--- src/rtl/pwm_fade_multi.sv ---
// Multi-channel PWM fader: each trigger restarts a channel at full brightness, holds, then fades linearly to off.
// Define PWM_FADE_GAMMA_EN to square the level (gamma 2.0) before PWM comparison.
module pwm_fade_multi #(
    parameter int CHANNELS    = 4,
    parameter int LEVEL_BITS  = 8,
    parameter int FADE_BITS   = 24,
    parameter int HOLD_CYCLES = 0
) (
    input  logic                clk,
    input  logic                rst_n,
    input  logic [CHANNELS-1:0] trigger,
    output logic [CHANNELS-1:0] drive,
    output logic [CHANNELS-1:0] active
);

    localparam int HOLD_W = (HOLD_CYCLES > 1) ? $clog2(HOLD_CYCLES) : 1;
    localparam logic [HOLD_W-1:0] HOLD_LOAD = (HOLD_CYCLES > 0) ? HOLD_W'(HOLD_CYCLES - 1) : '0;

    typedef enum logic [1:0] {
        IDLE = 2'd0,
        HOLD = 2'd1,
        FADE = 2'd2
    } state_t;

    logic [LEVEL_BITS-1:0] pwm_cnt;
    state_t                state_q [CHANNELS];
    state_t                state_d [CHANNELS];
    logic [FADE_BITS-1:0]  fade_q  [CHANNELS];
    logic [FADE_BITS-1:0]  fade_d  [CHANNELS];
    logic [HOLD_W-1:0]     hold_q  [CHANNELS];
    logic [HOLD_W-1:0]     hold_d  [CHANNELS];
    logic [CHANNELS-1:0]   drive_d;
    logic [CHANNELS-1:0]   active_d;

    always_ff @(posedge clk or negedge rst_n) begin
        if (!rst_n) begin
            pwm_cnt <= '0;
            drive   <= '0;
            active  <= '0;
            for (int i = 0; i < CHANNELS; i++) begin
                state_q[i] <= IDLE;
                fade_q[i]  <= '0;
                hold_q[i]  <= '0;
            end
        end else begin
            pwm_cnt <= pwm_cnt + 1'b1;
            drive   <= drive_d;
            active  <= active_d;
            for (int i = 0; i < CHANNELS; i++) begin
                state_q[i] <= state_d[i];
                fade_q[i]  <= fade_d[i];
                hold_q[i]  <= hold_d[i];
            end
        end
    end

    // A trigger overrides whatever the channel was doing, including an ongoing hold.
    always_comb begin
        for (int i = 0; i < CHANNELS; i++) begin
            state_d[i] = state_q[i];
            fade_d[i]  = fade_q[i];
            hold_d[i]  = hold_q[i];
            if (trigger[i]) begin
                fade_d[i]  = '1;
                hold_d[i]  = HOLD_LOAD;
                state_d[i] = (HOLD_CYCLES > 0) ? HOLD : FADE;
            end else begin
                case (state_q[i])
                    IDLE: fade_d[i] = '0;
                    HOLD: begin
                        fade_d[i] = '1;
                        if (hold_q[i] == '0) begin
                            state_d[i] = FADE;
                        end else begin
                            hold_d[i] = hold_q[i] - 1'b1;
                        end
                    end
                    FADE: begin
                        fade_d[i] = fade_q[i] - 1'b1;
                        if (fade_q[i] <= FADE_BITS'(1)) begin
                            state_d[i] = IDLE;
                            fade_d[i]  = '0;
                        end
                    end
                    default: begin
                        state_d[i] = IDLE;
                        fade_d[i]  = '0;
                        hold_d[i]  = '0;
                    end
                endcase
            end
        end
    end

    // Outputs are computed from current state and registered, so they lag the counters by one cycle.
    always_comb begin
        logic [LEVEL_BITS-1:0]   level;
        logic [LEVEL_BITS-1:0]   eff_level;
`ifdef PWM_FADE_GAMMA_EN
        logic [2*LEVEL_BITS-1:0] level_sq;
`endif
        drive_d  = '0;
        active_d = '0;
        for (int i = 0; i < CHANNELS; i++) begin
            level = fade_q[i][FADE_BITS-1 -: LEVEL_BITS];
`ifdef PWM_FADE_GAMMA_EN
            level_sq  = level * level;
            eff_level = level_sq[2*LEVEL_BITS-1 -: LEVEL_BITS];
`else
            eff_level = level;
`endif
            drive_d[i]  = (&level) ? 1'b1 : (pwm_cnt < eff_level);
            active_d[i] = (state_q[i] != IDLE);
        end
    end

endmodule

--- config.mk ---
export PLATFORM = ihp-sg13g2
export DESIGN_NAME = pwm_fade_multi
export DESIGN_NICKNAME = d
export VERILOG_FILES = /design/src/rtl/pwm_fade_multi.sv
export SDC_FILE = /design/constraint.sdc
export NUM_CORES = 1
export LEC_CHECK = 0
export ABC_CLOCK_PERIOD_IN_PS = 3730
export BUFFER_PORTS_ARGS = -buffer_cell sg13g2_buf_2
export CAP_MARGIN = 20
export CELL_PAD_IN_SITES_DETAIL_PLACEMENT = 0
export CELL_PAD_IN_SITES_GLOBAL_PLACEMENT = 2
export CORE_MARGIN = 17
export CORE_UTILIZATION = 47
export CTS_CLUSTER_DIAMETER = 60
export CTS_CLUSTER_SIZE = 4
export DETAILED_ROUTE_END_ITERATION = 6
export HOLD_SLACK_MARGIN = 0.1
export PLACE_DENSITY = 0.95
export SYNTH_ARGS = -nofsm -noshare
export SYNTH_HDL_FRONTEND = slang
export SYNTH_SLANG_ARGS = --single-unit
--- constraint.sdc ---
create_clock -name clk -period 3.73 [get_ports clk]
set_input_delay 0 -clock clk [delete_from_list [all_inputs] [get_ports clk]]
set_output_delay 0 -clock clk [all_outputs]
set_load 0.03 [all_outputs]
## Word level (Yosys, flattened, before mapping)

Cells that the tools add are included.
W data, S select, Z words.

- Flip-flop bits (word level): 124
- Bits in writable memories: 0
- Memories kept: 0
- Bits of input ports: 6
- Bits in read-only memories: 0
- Bits in latches: 0

- Divide/modulo/power cells: 0
- Multiply operators: 0
- Eq/ne operators: 24
- $lt $le $gt $ge: 8
- Mux-type cells: 44
- Shifts and indexed selects: 0
- Reduce and logical (&&, ||, !) cells: 20
- Add/sub/neg operators: 9
- Bitwise gates (word level): 0

Operators by type and width:

| kind | count |
|---|---|
| $mux W24 | 8 |
| $pmux W24 S2 | 4 |
| $le A24 B1 Y1 const B | 4 |
| $sub A24 B1 Y24 const B | 4 |
| $lt A8 B8 Y1 | 4 |
| $reduce_and A8 Y1 | 4 |
| $mux W2 | 12 |
| $ne A3 B3 Y1 const B | 8 |
| $pmux W2 S3 | 4 |
| $mux W1 | 12 |
| $reduce_and A3 Y1 | 4 |
| $add A8 B1 Y8 const B | 1 |
| $eq A2 B1 Y1 const B | 4 |
| $eq A2 B2 Y1 const B | 4 |
| $logic_not A2 Y1 | 4 |
| $ne A2 B1 Y1 const B | 4 |
| $ne A2 B2 Y1 const B | 4 |
| $pmux W1 S2 | 4 |
| $reduce_bool A2 Y1 | 4 |
| $reduce_or A2 Y1 | 4 |
| $sub A1 B1 Y1 const B | 4 |

## Logic depth before layout (Yosys ltp)

Gate-level depths: netlist of the first run.

- Depth after elaboration: 4
- Gate-level depth with buffers: 9
- Gate-level depth less buffers: 6

## Worst setup path before layout of the first run

No wires, ideal clock.

- Kind: register to register
- Start: register fade_q[76] (netlist name)
- End: register fade_q[76] (netlist name)
- Data arrival time: 1.089 ns
- Cell stages (with the launch flop): 9
- Path slack: 2.522 ns
- Required time: 3.611 ns
- Clock period less this slack: 1.208 ns
- Library setup time: 0.119 ns
- Cell sequence: dfrbpq_1 nor4_2 and4_1 and2_1 nand3_1 and2_1 buf_4 buf_4 a21o_1

RTL lines:

| element | RTL line | text |
|---|---|---|
| from (decl) | 28 | `logic [FADE_BITS-1:0] fade_q [CHANNELS];` |
| from (signal, indexed assignment) | 51 | `fade_q[i] <= fade_d[i];` |

==> results of run 1 <==
-- placed cells by master, fill, tap and decap left out, types with 6 or more instances in the layout --
| cell | n |
|---|---|
| buf_1 | 45 |
| xor2_1 | 24 |
| nor4_2 | 12 |
| nor4_1 | 6 |
| o21ai_1 | 112 |
| nand3_1 | 15 |
| nor2_1 | 16 |
| a21o_1 | 27 |
| a21oi_1 | 11 |
| nor3_1 | 27 |
| xnor2_1 | 48 |
| a221oi_1 | 6 |
| dfrbpq_1 | 116 |
| inv_1 | 32 |
| nand2b_1 | 31 |
| buf_16 | 16 |
| nor2b_1 | 22 |
| buf_2 | 13 |
| buf_8 | 33 |
| nand2_1 | 23 |
| nand4_1 | 14 |
| nor3_2 | 6 |
-- path summary, 6_finish.rpt --
path	start	endpoint	slack (ps)	cells past startpoint
min	trigger[1]	fade_q[71]	180	3
max in group asynchronous	rst_n	fade_q[41]	2460	6
max reg2reg	fade_q[56]	fade_q[58]	2070	7
max	fade_q[56]	fade_q[58]	2070	7
min in group asynchronous	rst_n	fade_q[95]	210	2
min reg2reg	state_q[1]	active[3]	220	0
-- registers in the layout, summed over array words and instances, names as in the netlist --
signal   cells
fade_q      96
pwm_cnt      8
active       4
drive        4
state_q      4
-- power breakdown --
part / switching [W] / internal (W)
registers: 0.00000819 / 0.00153
clock network: 0.000493 / 0.00128
logic: 0.0000312 / 0.0000156
-- stage by stage --
step,hold slack (ps),cell area [um2],total power [W],std cells,setup WS [ps]
finish,181,12600,0.00336,696,2070
floorplan,97.0,10900,0.00157,614,2520
global placement,180,11000,0.00159,630,2190
CTS,160,12600,0.00338,696,2070
global route,170,12600,0.00346,696,1900
detailed placement,182,11000,0.00159,630,2080
-- cells by family after synthesis --
family | count (synthesis) | synth area share (%)
AO/OA/AOI/OAI | 161 | 14.7
XOR/XNOR | 72 | 9.59
buffers and inverters | 63 | 4.63
flip-flops | 116 | 52.1
AND/OR/NAND/NOR | 202 | 18.9
-- tightest hold or removal path, delay by kind of cell --
kind	cells	cell delay [ps]
buf+inv	2	430
simple gates	1	60
-- final cells by class --
| type | instances | area [um2] | share of cell area [%] |
|---|---|---|---|
| clock buffer | 49 | 1500 | 11.9 |
| clock inverter | 12 | 65.3 | 0.518 |
| inverter | 21 | 116 | 0.921 |
| multi-input combinational | 435 | 4710 | 37.4 |
| sequential | 116 | 5680 | 45.1 |
| timing repair buffer | 63 | 526 | 4.17 |
-- metal layers --
layer / vias to the layer above / GRT usage, % / share of wire [%]
Metal1: 2383 / - / -
Metal2: 1974 / 17.1 / 56
Metal3: 22 / 10.8 / 43
Metal4: 0 / 0 / 0.59
Metal5: - / 0 / 0
==> flow_summary.yaml, run 1 <==
status:
  status: "finished, violations left"
  violations: "fanout limit"
clock_network:
  clk_pin_slew_ps: 20
  clk_latency_ps: 380
  cts_setup_buffers: 0
  cts_made_buffers: 49
  clkSinkCount: 116
  clock-root-buffer: "buf_8"
  cts_resized: 0
  cts-htree-levels: 5
  cts_tree: "built"
  cts_buffer_depth: 3
  cts_hold_buf: 5
synthesis:
  ys_types: 36
  synth-warning-count: 1
  netlist_top_cells_area: "dfrbpq_1 (52%), o21ai_1 (9.3%), xnor2_1 (6.4%)"
  synth_nets: 620
  synthFlopType: "dfrbpq_1"
  syn_inst: 614
  synth_top_cells_by_count: "dfrbpq_1 (116), o21ai_1 (112), xnor2_1 (48)"
  syn_area_per_cell_um2: 17.7
  post-synth-top-count-cell: "dfrbpq_1"
  syn-cell-area_um2: 10900
  synth_top_area_share_pct: 52.1
  synth_seq_area_share_pct: 52.1
  ys_seq_elements: 116
  synth_top_cell_by_area: "dfrbpq_1"
timing:
  worst_pin_slew_ps: 399
  finalCriticalPeriod_ps: 1660
  drv_fanout: 1
  worst_clock_skew_ps: 14.6
  hold_viol: 0
  period_share_pct: 44.5
  finalSetupViolations: 0
  relSlewSlack_pct: 84.1
  clock.fmax_mhz: 602
  drv_slew: 0
  rsz0062_at_grt: "false"
  tns_ps: 0
die:
  die_height_um: 186
  tapCellCount: 0
  die_w_um: 186
  die_area_um2: 34700
  coreArea_um2: 22400
  start_util_pct: 48.7
  ioPinCount: 14
  rows: 39
cells_and_area:
  layout.nets: 692
  antenna_cells: 0
  utilization_pct: 56.4
  nFillCells: 1178
  layout-drive-gt1-share_pct: 12.9
  areaGrowthSynthToFinish_pct: 15.7
worst_setup_path:
  cp.buffers_inverters: 2
  critPathLaunchType: "register"
  critPathArrivalTime_ps: 1910
  path_cells: "or4_1 -> nor3_2 -> nand3_1 -> o21ai_1 -> buf_1 -> buf_1 -> o21ai_1"
  cp_max_fo: 8
  worst_ep_required_time_ps: 3980
  crit_type: "register to register"
  crit_family: "simple AND/OR/NAND/NOR gates"
  slowest_delay_ps: 310
  crit_slowest_cell: "o21ai_1"
  crit_path_end_kind: "register"
routing:
  ant_nets: 0
  metal4WireLength_um: 96
  vias: 4379
  drc: 0
  drtIter0Drc: 220
  wl_metal3_mm: 7.00
  totalWireLength_mm: 16.2
  metal2_length_mm: 9.09
  routed_via_density: 6.29
  detail_route.wl_per_cell_um: 23.3
  dr.pass1.iters: 4
power:
  power.ir.vdd_worst_mv: 4.54
  power_leakage_nw: 702
  power_density_nw_per_um2: 266
grt:
  grt_usage_pct: 6.82
  gr-total-overflow: 0
  grt_pass1_vias: 4686
  grt_max_degree: 17
  antenna_found_initial: 0
  grt_pass1_wl_mm: 27.8
placed_design:
  dp_hpwl_mm: 11.3
  routabilityCongestion: 0.452
  port_buffers: 13
min_path:
  min_path_type: "primary input to register"
flow_run:
  cap_violations: 0
Note: power is estimated with default switching activity, not from simulation.
==> run 2, diff against run 1 <==
==> config.mk (replaced) <==
export PLATFORM = ihp-sg13g2
export DESIGN_NAME = pwm_fade_multi
export DESIGN_NICKNAME = d
export VERILOG_FILES = /design/src/rtl/pwm_fade_multi.sv
export SDC_FILE = /design/constraint.sdc
export NUM_CORES = 1
export LEC_CHECK = 0
export ABC_AREA = 1
export ABC_CLOCK_PERIOD_IN_PS = 1600
export BUFFER_PORTS_ARGS = -buffer_cell sg13g2_buf_2
export CAP_MARGIN = 20
export CELL_PAD_IN_SITES_DETAIL_PLACEMENT = 0
export CELL_PAD_IN_SITES_GLOBAL_PLACEMENT = 2
export CORE_MARGIN = 17
export CORE_UTILIZATION = 41
export CTS_CLUSTER_DIAMETER = 60
export CTS_CLUSTER_SIZE = 4
export DETAILED_ROUTE_END_ITERATION = 6
export HOLD_SLACK_MARGIN = 0.1
export PLACE_DENSITY = 0.92
export SYNTH_ARGS = -nofsm -noshare
export SYNTH_HDL_FRONTEND = slang
export SYNTH_SLANG_ARGS = --single-unit
==> constraint.sdc (replaced) <==
create_clock -name clk -period 1.6 [get_ports clk]
set_input_delay 0 -clock clk [delete_from_list [all_inputs] [get_ports clk]]
set_output_delay 0 -clock clk [all_outputs]
set_load 0.03 [all_outputs]
==> run 2 against run 1 <==
The flow still finishes with violations (fanout limit). Clock skew is 9.1 ps lower. Final area is 1.5% higher. Worst hold slack better by 46 ps. Global-route usage is 0.23 points lower. Maximum frequency is 21% higher. Sequential share of layout area is 0.65 points lower. Count of clock-buffer cells in the layout stayed put. Critical path type unchanged. Largest power group unchanged. Highest routed layer unchanged.
==> flow_summary.yaml, run 2 <==
status:
  status: "finished, violations left"
  violations: "fanout limit"
routing:
  totalWireLength_mm: 18.2
  ant_nets: 0
  vias: 4925
  routed_via_density: 6.04
  dr.pass1.iters: 4
  drc: 0
  detail_route.wl_per_cell_um: 22.3
  drtIter0Drc: 163
worst_setup_path:
  crit_top_cell: "nand3_1"
  crit_path_end_kind: "register"
  path_cells: "nor2_1 -> nand3_1 -> nor3_1 -> nand3_1 -> and2_1 -> nor2_2 -> buf_1 -> a21oi_1"
  r2r_cells: 8
  slowest_delay_ps: 220
  crit_type: "register to register"
  worst_ep_required_time_ps: 1830
  r2r-end: "fade_q[53]"
  r2r_start: "fade_q[59]"
  critPathLaunchType: "register"
  r2r_slack_ps: 230
  crit_slowest_cell: "nor3_1"
  critPathArrivalTime_ps: 1610
  cp_max_fo: 7
cells_and_area:
  regMostFlops: "fade_q"
  mostFrequentLayoutCells: "dfrbpq_1 (116), nand2_1 (104), inv_1 (92), nor2_1 (84), a21oi_1 (65)"
  instances_no_fill: 815
  nFillCells: 1510
  antenna_cells: 0
  layout-drive-gt1-share_pct: 12.4
  layout_commonest_cell: "dfrbpq_1"
  layout.nets: 811
  areaGrowthSynthToFinish_pct: 17.0
  seqCellArea_um2: 5680
  utilization_pct: 49.5
  largest_register_ffs: 96
  multi_input_area_um2: 4550
  reg_top3: "fade_q (96), pwm_cnt (8)"
synthesis:
  syn_area_per_cell_um2: 15.4
  syn_inst: 711
  synth_seq_area_share_pct: 52.0
  ys_types: 28
  synth_top_area_share_pct: 52.0
  post-synth-top-count-cell: "dfrbpq_1"
  syn-cell-area_um2: 10900
  synthFlopType: "dfrbpq_1"
  synth_top_cell_by_area: "dfrbpq_1"
  netlist_top_cells_area: "dfrbpq_1 (52%), nand2_1 (6.9%), nor2_1 (5.6%)"
  synth_top_cells_by_count: "dfrbpq_1 (116), nand2_1 (104), nor2_1 (84)"
  ys_seq_elements: 116
  synth_nets: 717
  synth-warning-count: 1
clock_network:
  cts_tree: "built"
  cts-htree-levels: 5
  clkSinkCount: 116
  clk_latency_ps: 370
  cts_setup_buffers: 0
  cts_buffer_depth: 3
  clk_pin_slew_ps: 20
  cts_made_buffers: 49
  clock-root-buffer: "buf_8"
grt:
  gr-total-overflow: 0
  use_metal4_pct: 0.0910
  grt_pass1_wl_mm: 30.7
  antenna_found_initial: 0
  grt_usage_pct: 6.59
  top_usage_layer: "Metal2"
  grt_util_metal3_pct: 10.2
  grt_max_degree: 17
  grt_pass1_vias: 5060
  use_metal2_pct: 16.8
power:
  power_leakage_nw: 900
  p_total_w: 0.00786
  p_int_w: 0.00660
  seqPwrFrac_pct: 45.7
  combPwrFrac_pct: 1.6
  p_sw_w: 0.00126
  power_density_nw_per_um2: 614
  power.ir.vdd_worst_mv: 15.7
  p_clk_share_pct: 52.7
  p_sw_share_pct: 16.0
min_path:
  min_path_type: "register to register"
  hold-path-cell-count: 0
  holdCritStartpoint: "state_q[5]"
  min_to: "active[1]"
die:
  tapCellCount: 0
  die_w_um: 197
  rows: 42
  coreArea_um2: 25800
  die_height_um: 197
  ioPinCount: 14
  die_area_um2: 38900
  start_util_pct: 42.3
timing:
  relSlewSlack_pct: 84.9
  clock.fmax_mhz: 729
  finalSetupViolations: 0
  worst_clock_skew_ps: 5.51
  rsz0062_at_grt: "false"
  tns_ps: 0
  worst_pin_slew_ps: 379
  finalCriticalPeriod_ps: 1370
  period_share_pct: 85.7
  hold_viol: 0
  finalWorstSetupSlack_ps: 228
  drv_slew: 0
  drv_fanout: 1
placed_design:
  dp_hpwl_mm: 12.9
  port_buffers: 13
  routabilityCongestion: 0.448
  dp_slack_ps: 223
  place_inst: 749
flow_run:
  cap_violations: 0
## run 2: changes by cell type after synthesis, sizes merged, moves of 20 or more
cell,delta
inv,+59
nand2,+90
nand2b,-24
buf,-20
o21ai,-63
a21oi,+55
a21o,-27
nor2,+79
## run 2: critical path, delay by kind of cell (launching register included)
kind	cells	cell delay, ps
buffers and inverters	1	170
flip-flops	1	190
AND/OR/NAND/NOR	6	820
AO/OA/AOI/OAI	1	70
## run 2: how the worst max path moves through the flow
stage | startpoint | to | slack, ps | depth (start not counted)
after global placement | fade_q[32] | fade_q[28] | 260 | 9
after CTS | fade_q[32] | fade_q[28] | 210 | 9
final | fade_q[59] | fade_q[53] | 230 | 8
after floorplan | fade_q[25] | fade_q[46] | 480 | 9
after global routing | fade_q[32] | fade_q[28] | 40 | 9
after detailed placement | fade_q[32] | fade_q[28] | 220 | 9
## run 2: logic make-up after synthesis
| group | Yosys count | share of synthesized area [%] |
|---|---|---|
| AOI/OAI and AO/OA | 136 | 11.7 |
| xor gates and xnor gates | 45 | 5.98 |
| buffers and inverters | 102 | 6.34 |
| DFF | 116 | 52.0 |
| and+or+nand+nor | 312 | 24.0 |
## run 2: area by class of cell
cell class / count / area share (%)
Sequential cell: 116 / 44.4
Clock buffer: 49 / 11.8
Clock inverter: 12 / 0.511
Inverter: 80 / 3.41
Multi-Input combinational cell: 493 / 35.6
Timing Repair Buffer: 65 / 4.30
## run 2: metrics by stage
step	hold WS, ps	cell area (um2)
floorplan	97.0	10900
global placement	224	11100
detailed placement	222	11100
CTS	214	12800
global route	226	12800
finish	227	12800
## run 2: timing repair
action	CTS	global route
gates resized for setup	0	1
setup endpoints to repair	0	2
hold endpoints to repair	84	0
hold buffers	5	0
## run 2: per-layer routing
metal / routed length, um / part of all wire [%]
Metal5: 0 / 0
Metal4: 480 / 2.6
Metal3: 7920 / 44
Metal2: 9760 / 54
## run 2: power by group through the flow
stage | Sequential [W] | Clock [W] | Combinational, W
global placement | 0.00361 | 0 | 0.000120
floorplan | 0.00361 | 0 | 0.0000512
detailed placement | 0.00361 | 0 | 0.000123
finish | 0.00359 | 0.00414 | 0.000128
global route | 0.00359 | 0.00434 | 0.000144
CTS | 0.00359 | 0.00418 | 0.000131
==> run 3, diff against run 2 <==
==> config.mk (replaced) <==
export PLATFORM = ihp-sg13g2
export DESIGN_NAME = pwm_fade_multi
export DESIGN_NICKNAME = d
export VERILOG_FILES = /design/src/rtl/pwm_fade_multi.sv
export SDC_FILE = /design/constraint.sdc
export NUM_CORES = 1
export LEC_CHECK = 0
export ABC_CLOCK_PERIOD_IN_PS = 1600
export BUFFER_PORTS_ARGS = -buffer_cell sg13g2_buf_2
export CAP_MARGIN = 20
export CELL_PAD_IN_SITES_DETAIL_PLACEMENT = 0
export CELL_PAD_IN_SITES_GLOBAL_PLACEMENT = 2
export CORE_MARGIN = 20
export CORE_UTILIZATION = 40
export CTS_CLUSTER_DIAMETER = 60
export CTS_CLUSTER_SIZE = 4
export DETAILED_ROUTE_END_ITERATION = 6
export HOLD_SLACK_MARGIN = 0.1
export PLACE_DENSITY = 0.87
export SYNTH_ARGS = -nofsm -noshare
export SYNTH_HDL_FRONTEND = slang
export SYNTH_SLANG_ARGS = --single-unit
==> run 3 against run 2 <==
The run still ends with fanout limit unresolved. Sequential share of layout area grew 0.41 points. Worst hold slack lost 51 ps. Sequential power is essentially flat. Routed wire length shrank 4.5%. Die area grew 8.1%. Non-clock buffer count grew 6. Maximum frequency shrank 5.5%. Critical path type unchanged. Largest cell class unchanged. Largest power group unchanged. Highest routed layer unchanged.
==> flow_summary.yaml, run 3 (synthesis gave the netlist of run 1 again) <==
placed_design:
  dpl-instance-area_um2: 11000
  port_buffers: 13
  dp_slack_ps: 102
  dp_hpwl_mm: 12.1
  routabilityCongestion: 0.468
  place_inst: 636
power:
  p_sw_w: 0.00126
  combPwrFrac_pct: 1.4
  p_sw_share_pct: 16.0
  p_clk_share_pct: 52.8
  p_int_w: 0.00659
  power.ir.vdd_worst_mv: 5.83
  power_leakage_nw: 940
  seqPwrFrac_pct: 45.7
  power_density_nw_per_um2: 619
timing:
  tns_ps: 0
  drv_fanout: 1
  clock.fmax_mhz: 689
  worst_clock_skew_ps: 4.38
  period_share_pct: 90.7
  finalWorstSetupSlack_ps: 149
  finalCriticalPeriod_ps: 1450
  hold_viol: 0
  relSlewSlack_pct: 85.9
  worst_pin_slew_ps: 354
  rsz0062_at_grt: "false"
  drv_slew: 0
  finalSetupViolations: 0
worst_setup_path:
  critPathLaunchType: "register"
  cp.buffers_inverters: 1
  critPathArrivalTime_ps: 1700
  slowest_delay_ps: 260
  path_cells: "nor3_1 -> and4_1 -> and2_1 -> nand3_1 -> and2_1 -> buf_1 -> a21o_1"
  crit_top_cell: "and2_1"
  crit_path_end_kind: "register"
  crit_type: "register to register"
  worst_ep_required_time_ps: 1850
  crit_slowest_cell: "nor3_1"
  cp_max_fo: 8
  crit_family: "simple AND/OR/NAND/NOR gates"
clock_network:
  clk_pin_slew_ps: 20
  cts_made_buffers: 49
  clkSinkCount: 116
  clk_latency_ps: 370
  cts_buffer_depth: 3
  cts-htree-levels: 5
  cts_tree: "built"
  clock-root-buffer: "buf_8"
min_path:
  min_path_type: "primary input to register"
cells_and_area:
  instances_no_fill: 704
  reg_top3: "fade_q (96), pwm_cnt (8)"
  antenna_cells: 0
  layout.nets: 700
  mostFrequentLayoutCells: "dfrbpq_1 (116), o21ai_1 (112), buf_1 (51), xnor2_1 (48), buf_8 (33)"
  regMostFlops: "fade_q"
  final_area_um2: 12700
  layout-drive-gt1-share_pct: 13.1
  layout_commonest_cell: "dfrbpq_1"
  largest_register_ffs: 96
  areaGrowthSynthToFinish_pct: 16.3
routing:
  drtIter0Drc: 180
  totalWireLength_mm: 17.3
  dr.pass1.iters: 4
  detail_route.wl_per_cell_um: 24.6
  drc: 0
  ant_nets: 0
  vias: 4496
  routed_via_density: 6.39
die:
  start_util_pct: 41.7
  die_w_um: 205
  ioPinCount: 14
  die_area_um2: 42000
  die_height_um: 205
  tapCellCount: 0
  coreArea_um2: 26100
  rows: 42
grt:
  grt_pass1_vias: 4667
  grt_usage_pct: 5.77
  grt_pass1_wl_mm: 29.0
  grt_max_degree: 17
  gr-total-overflow: 0
  antenna_found_initial: 0
flow_run:
  cap_violations: 0
status:
  violations: "fanout limit"
  status: "finished, violations left"
-- run 3: cell types whose count changed in the layout (fill, tap and decap cells not counted), moves of 15 or more --
cell	change
a21o_1	+27
a21oi_1	-54
a22oi_1	-16
inv_1	-60
nand2_1	-81
nand2b_1	+23
nand3_1	-15
nor2_1	-68
nor2b_1	+17
o21ai_1	+63
-- run 3: final timing paths --
kind,depth (start not counted),end,startpoint,slack (ps)
max,7,fade_q[86],fade_q[84],150
min,3,fade_q[71],trigger[1],180
max reg2reg,7,fade_q[86],fade_q[84],150
min reg2reg,0,active[3],state_q[1],220
max in group asynchronous,5,fade_q[53],rst_n,780
min in group asynchronous,2,fade_q[79],rst_n,250
-- run 3: worst min-delay path: cells and delay by family --
kind / cells / cell delay, ps
buffers and inverters: 2 / 410
AND/OR/NAND/NOR: 1 / 60
-- run 3: power groups by stage --
stage	clock network, W	logic [W]	registers [W]
after floorplan	0	0.0000414	0.00361
after global placement	0	0.000103	0.00361
after detailed placement	0	0.000107	0.00361
after CTS	0.00419	0.000115	0.00359
after global routing	0.00436	0.000126	0.00359
final	0.00415	0.000113	0.00359
-- run 3: cell type report --
class                           instances  area (um2)
Fill cell                            1457       13500
Sequential cell                       116        5680
Multi-Input combinational cell        435        4710
Clock buffer                           49        1500
Timing Repair Buffer                   71         593
Inverter                               21         116
Clock inverter                         12        65.3
-- run 3: what timing repair did --
item	CTS	global route
hold endpoints to repair	67	0
resized for setup	0	0
endpoints found under the setup margin	0	2
setup buffers	0	2
hold buffers	5	0
-- run 3: per-stage QoR --
step,util [%],total power [W],hold WS [ps]
2_1_floorplan,-,0.00365,97.0
4_1_cts,48.4,0.00789,158
3_3_place_gp,42.1,0.00372,183
5_1_grt,48.5,0.00808,157
3_5_place_dp,42.1,0.00372,187
6_report,48.5,0.00785,175
-- run 3: metal layers --
metal | track usage [%] | vias up | wire (um)
Metal1 | - | 2396 | -
Metal2 | 15.0 | 2068 | 9840
Metal3 | 8.80 | 32 | 7380
Metal4 | 0 | 0 | 122
Metal5 | 0 | - | 0
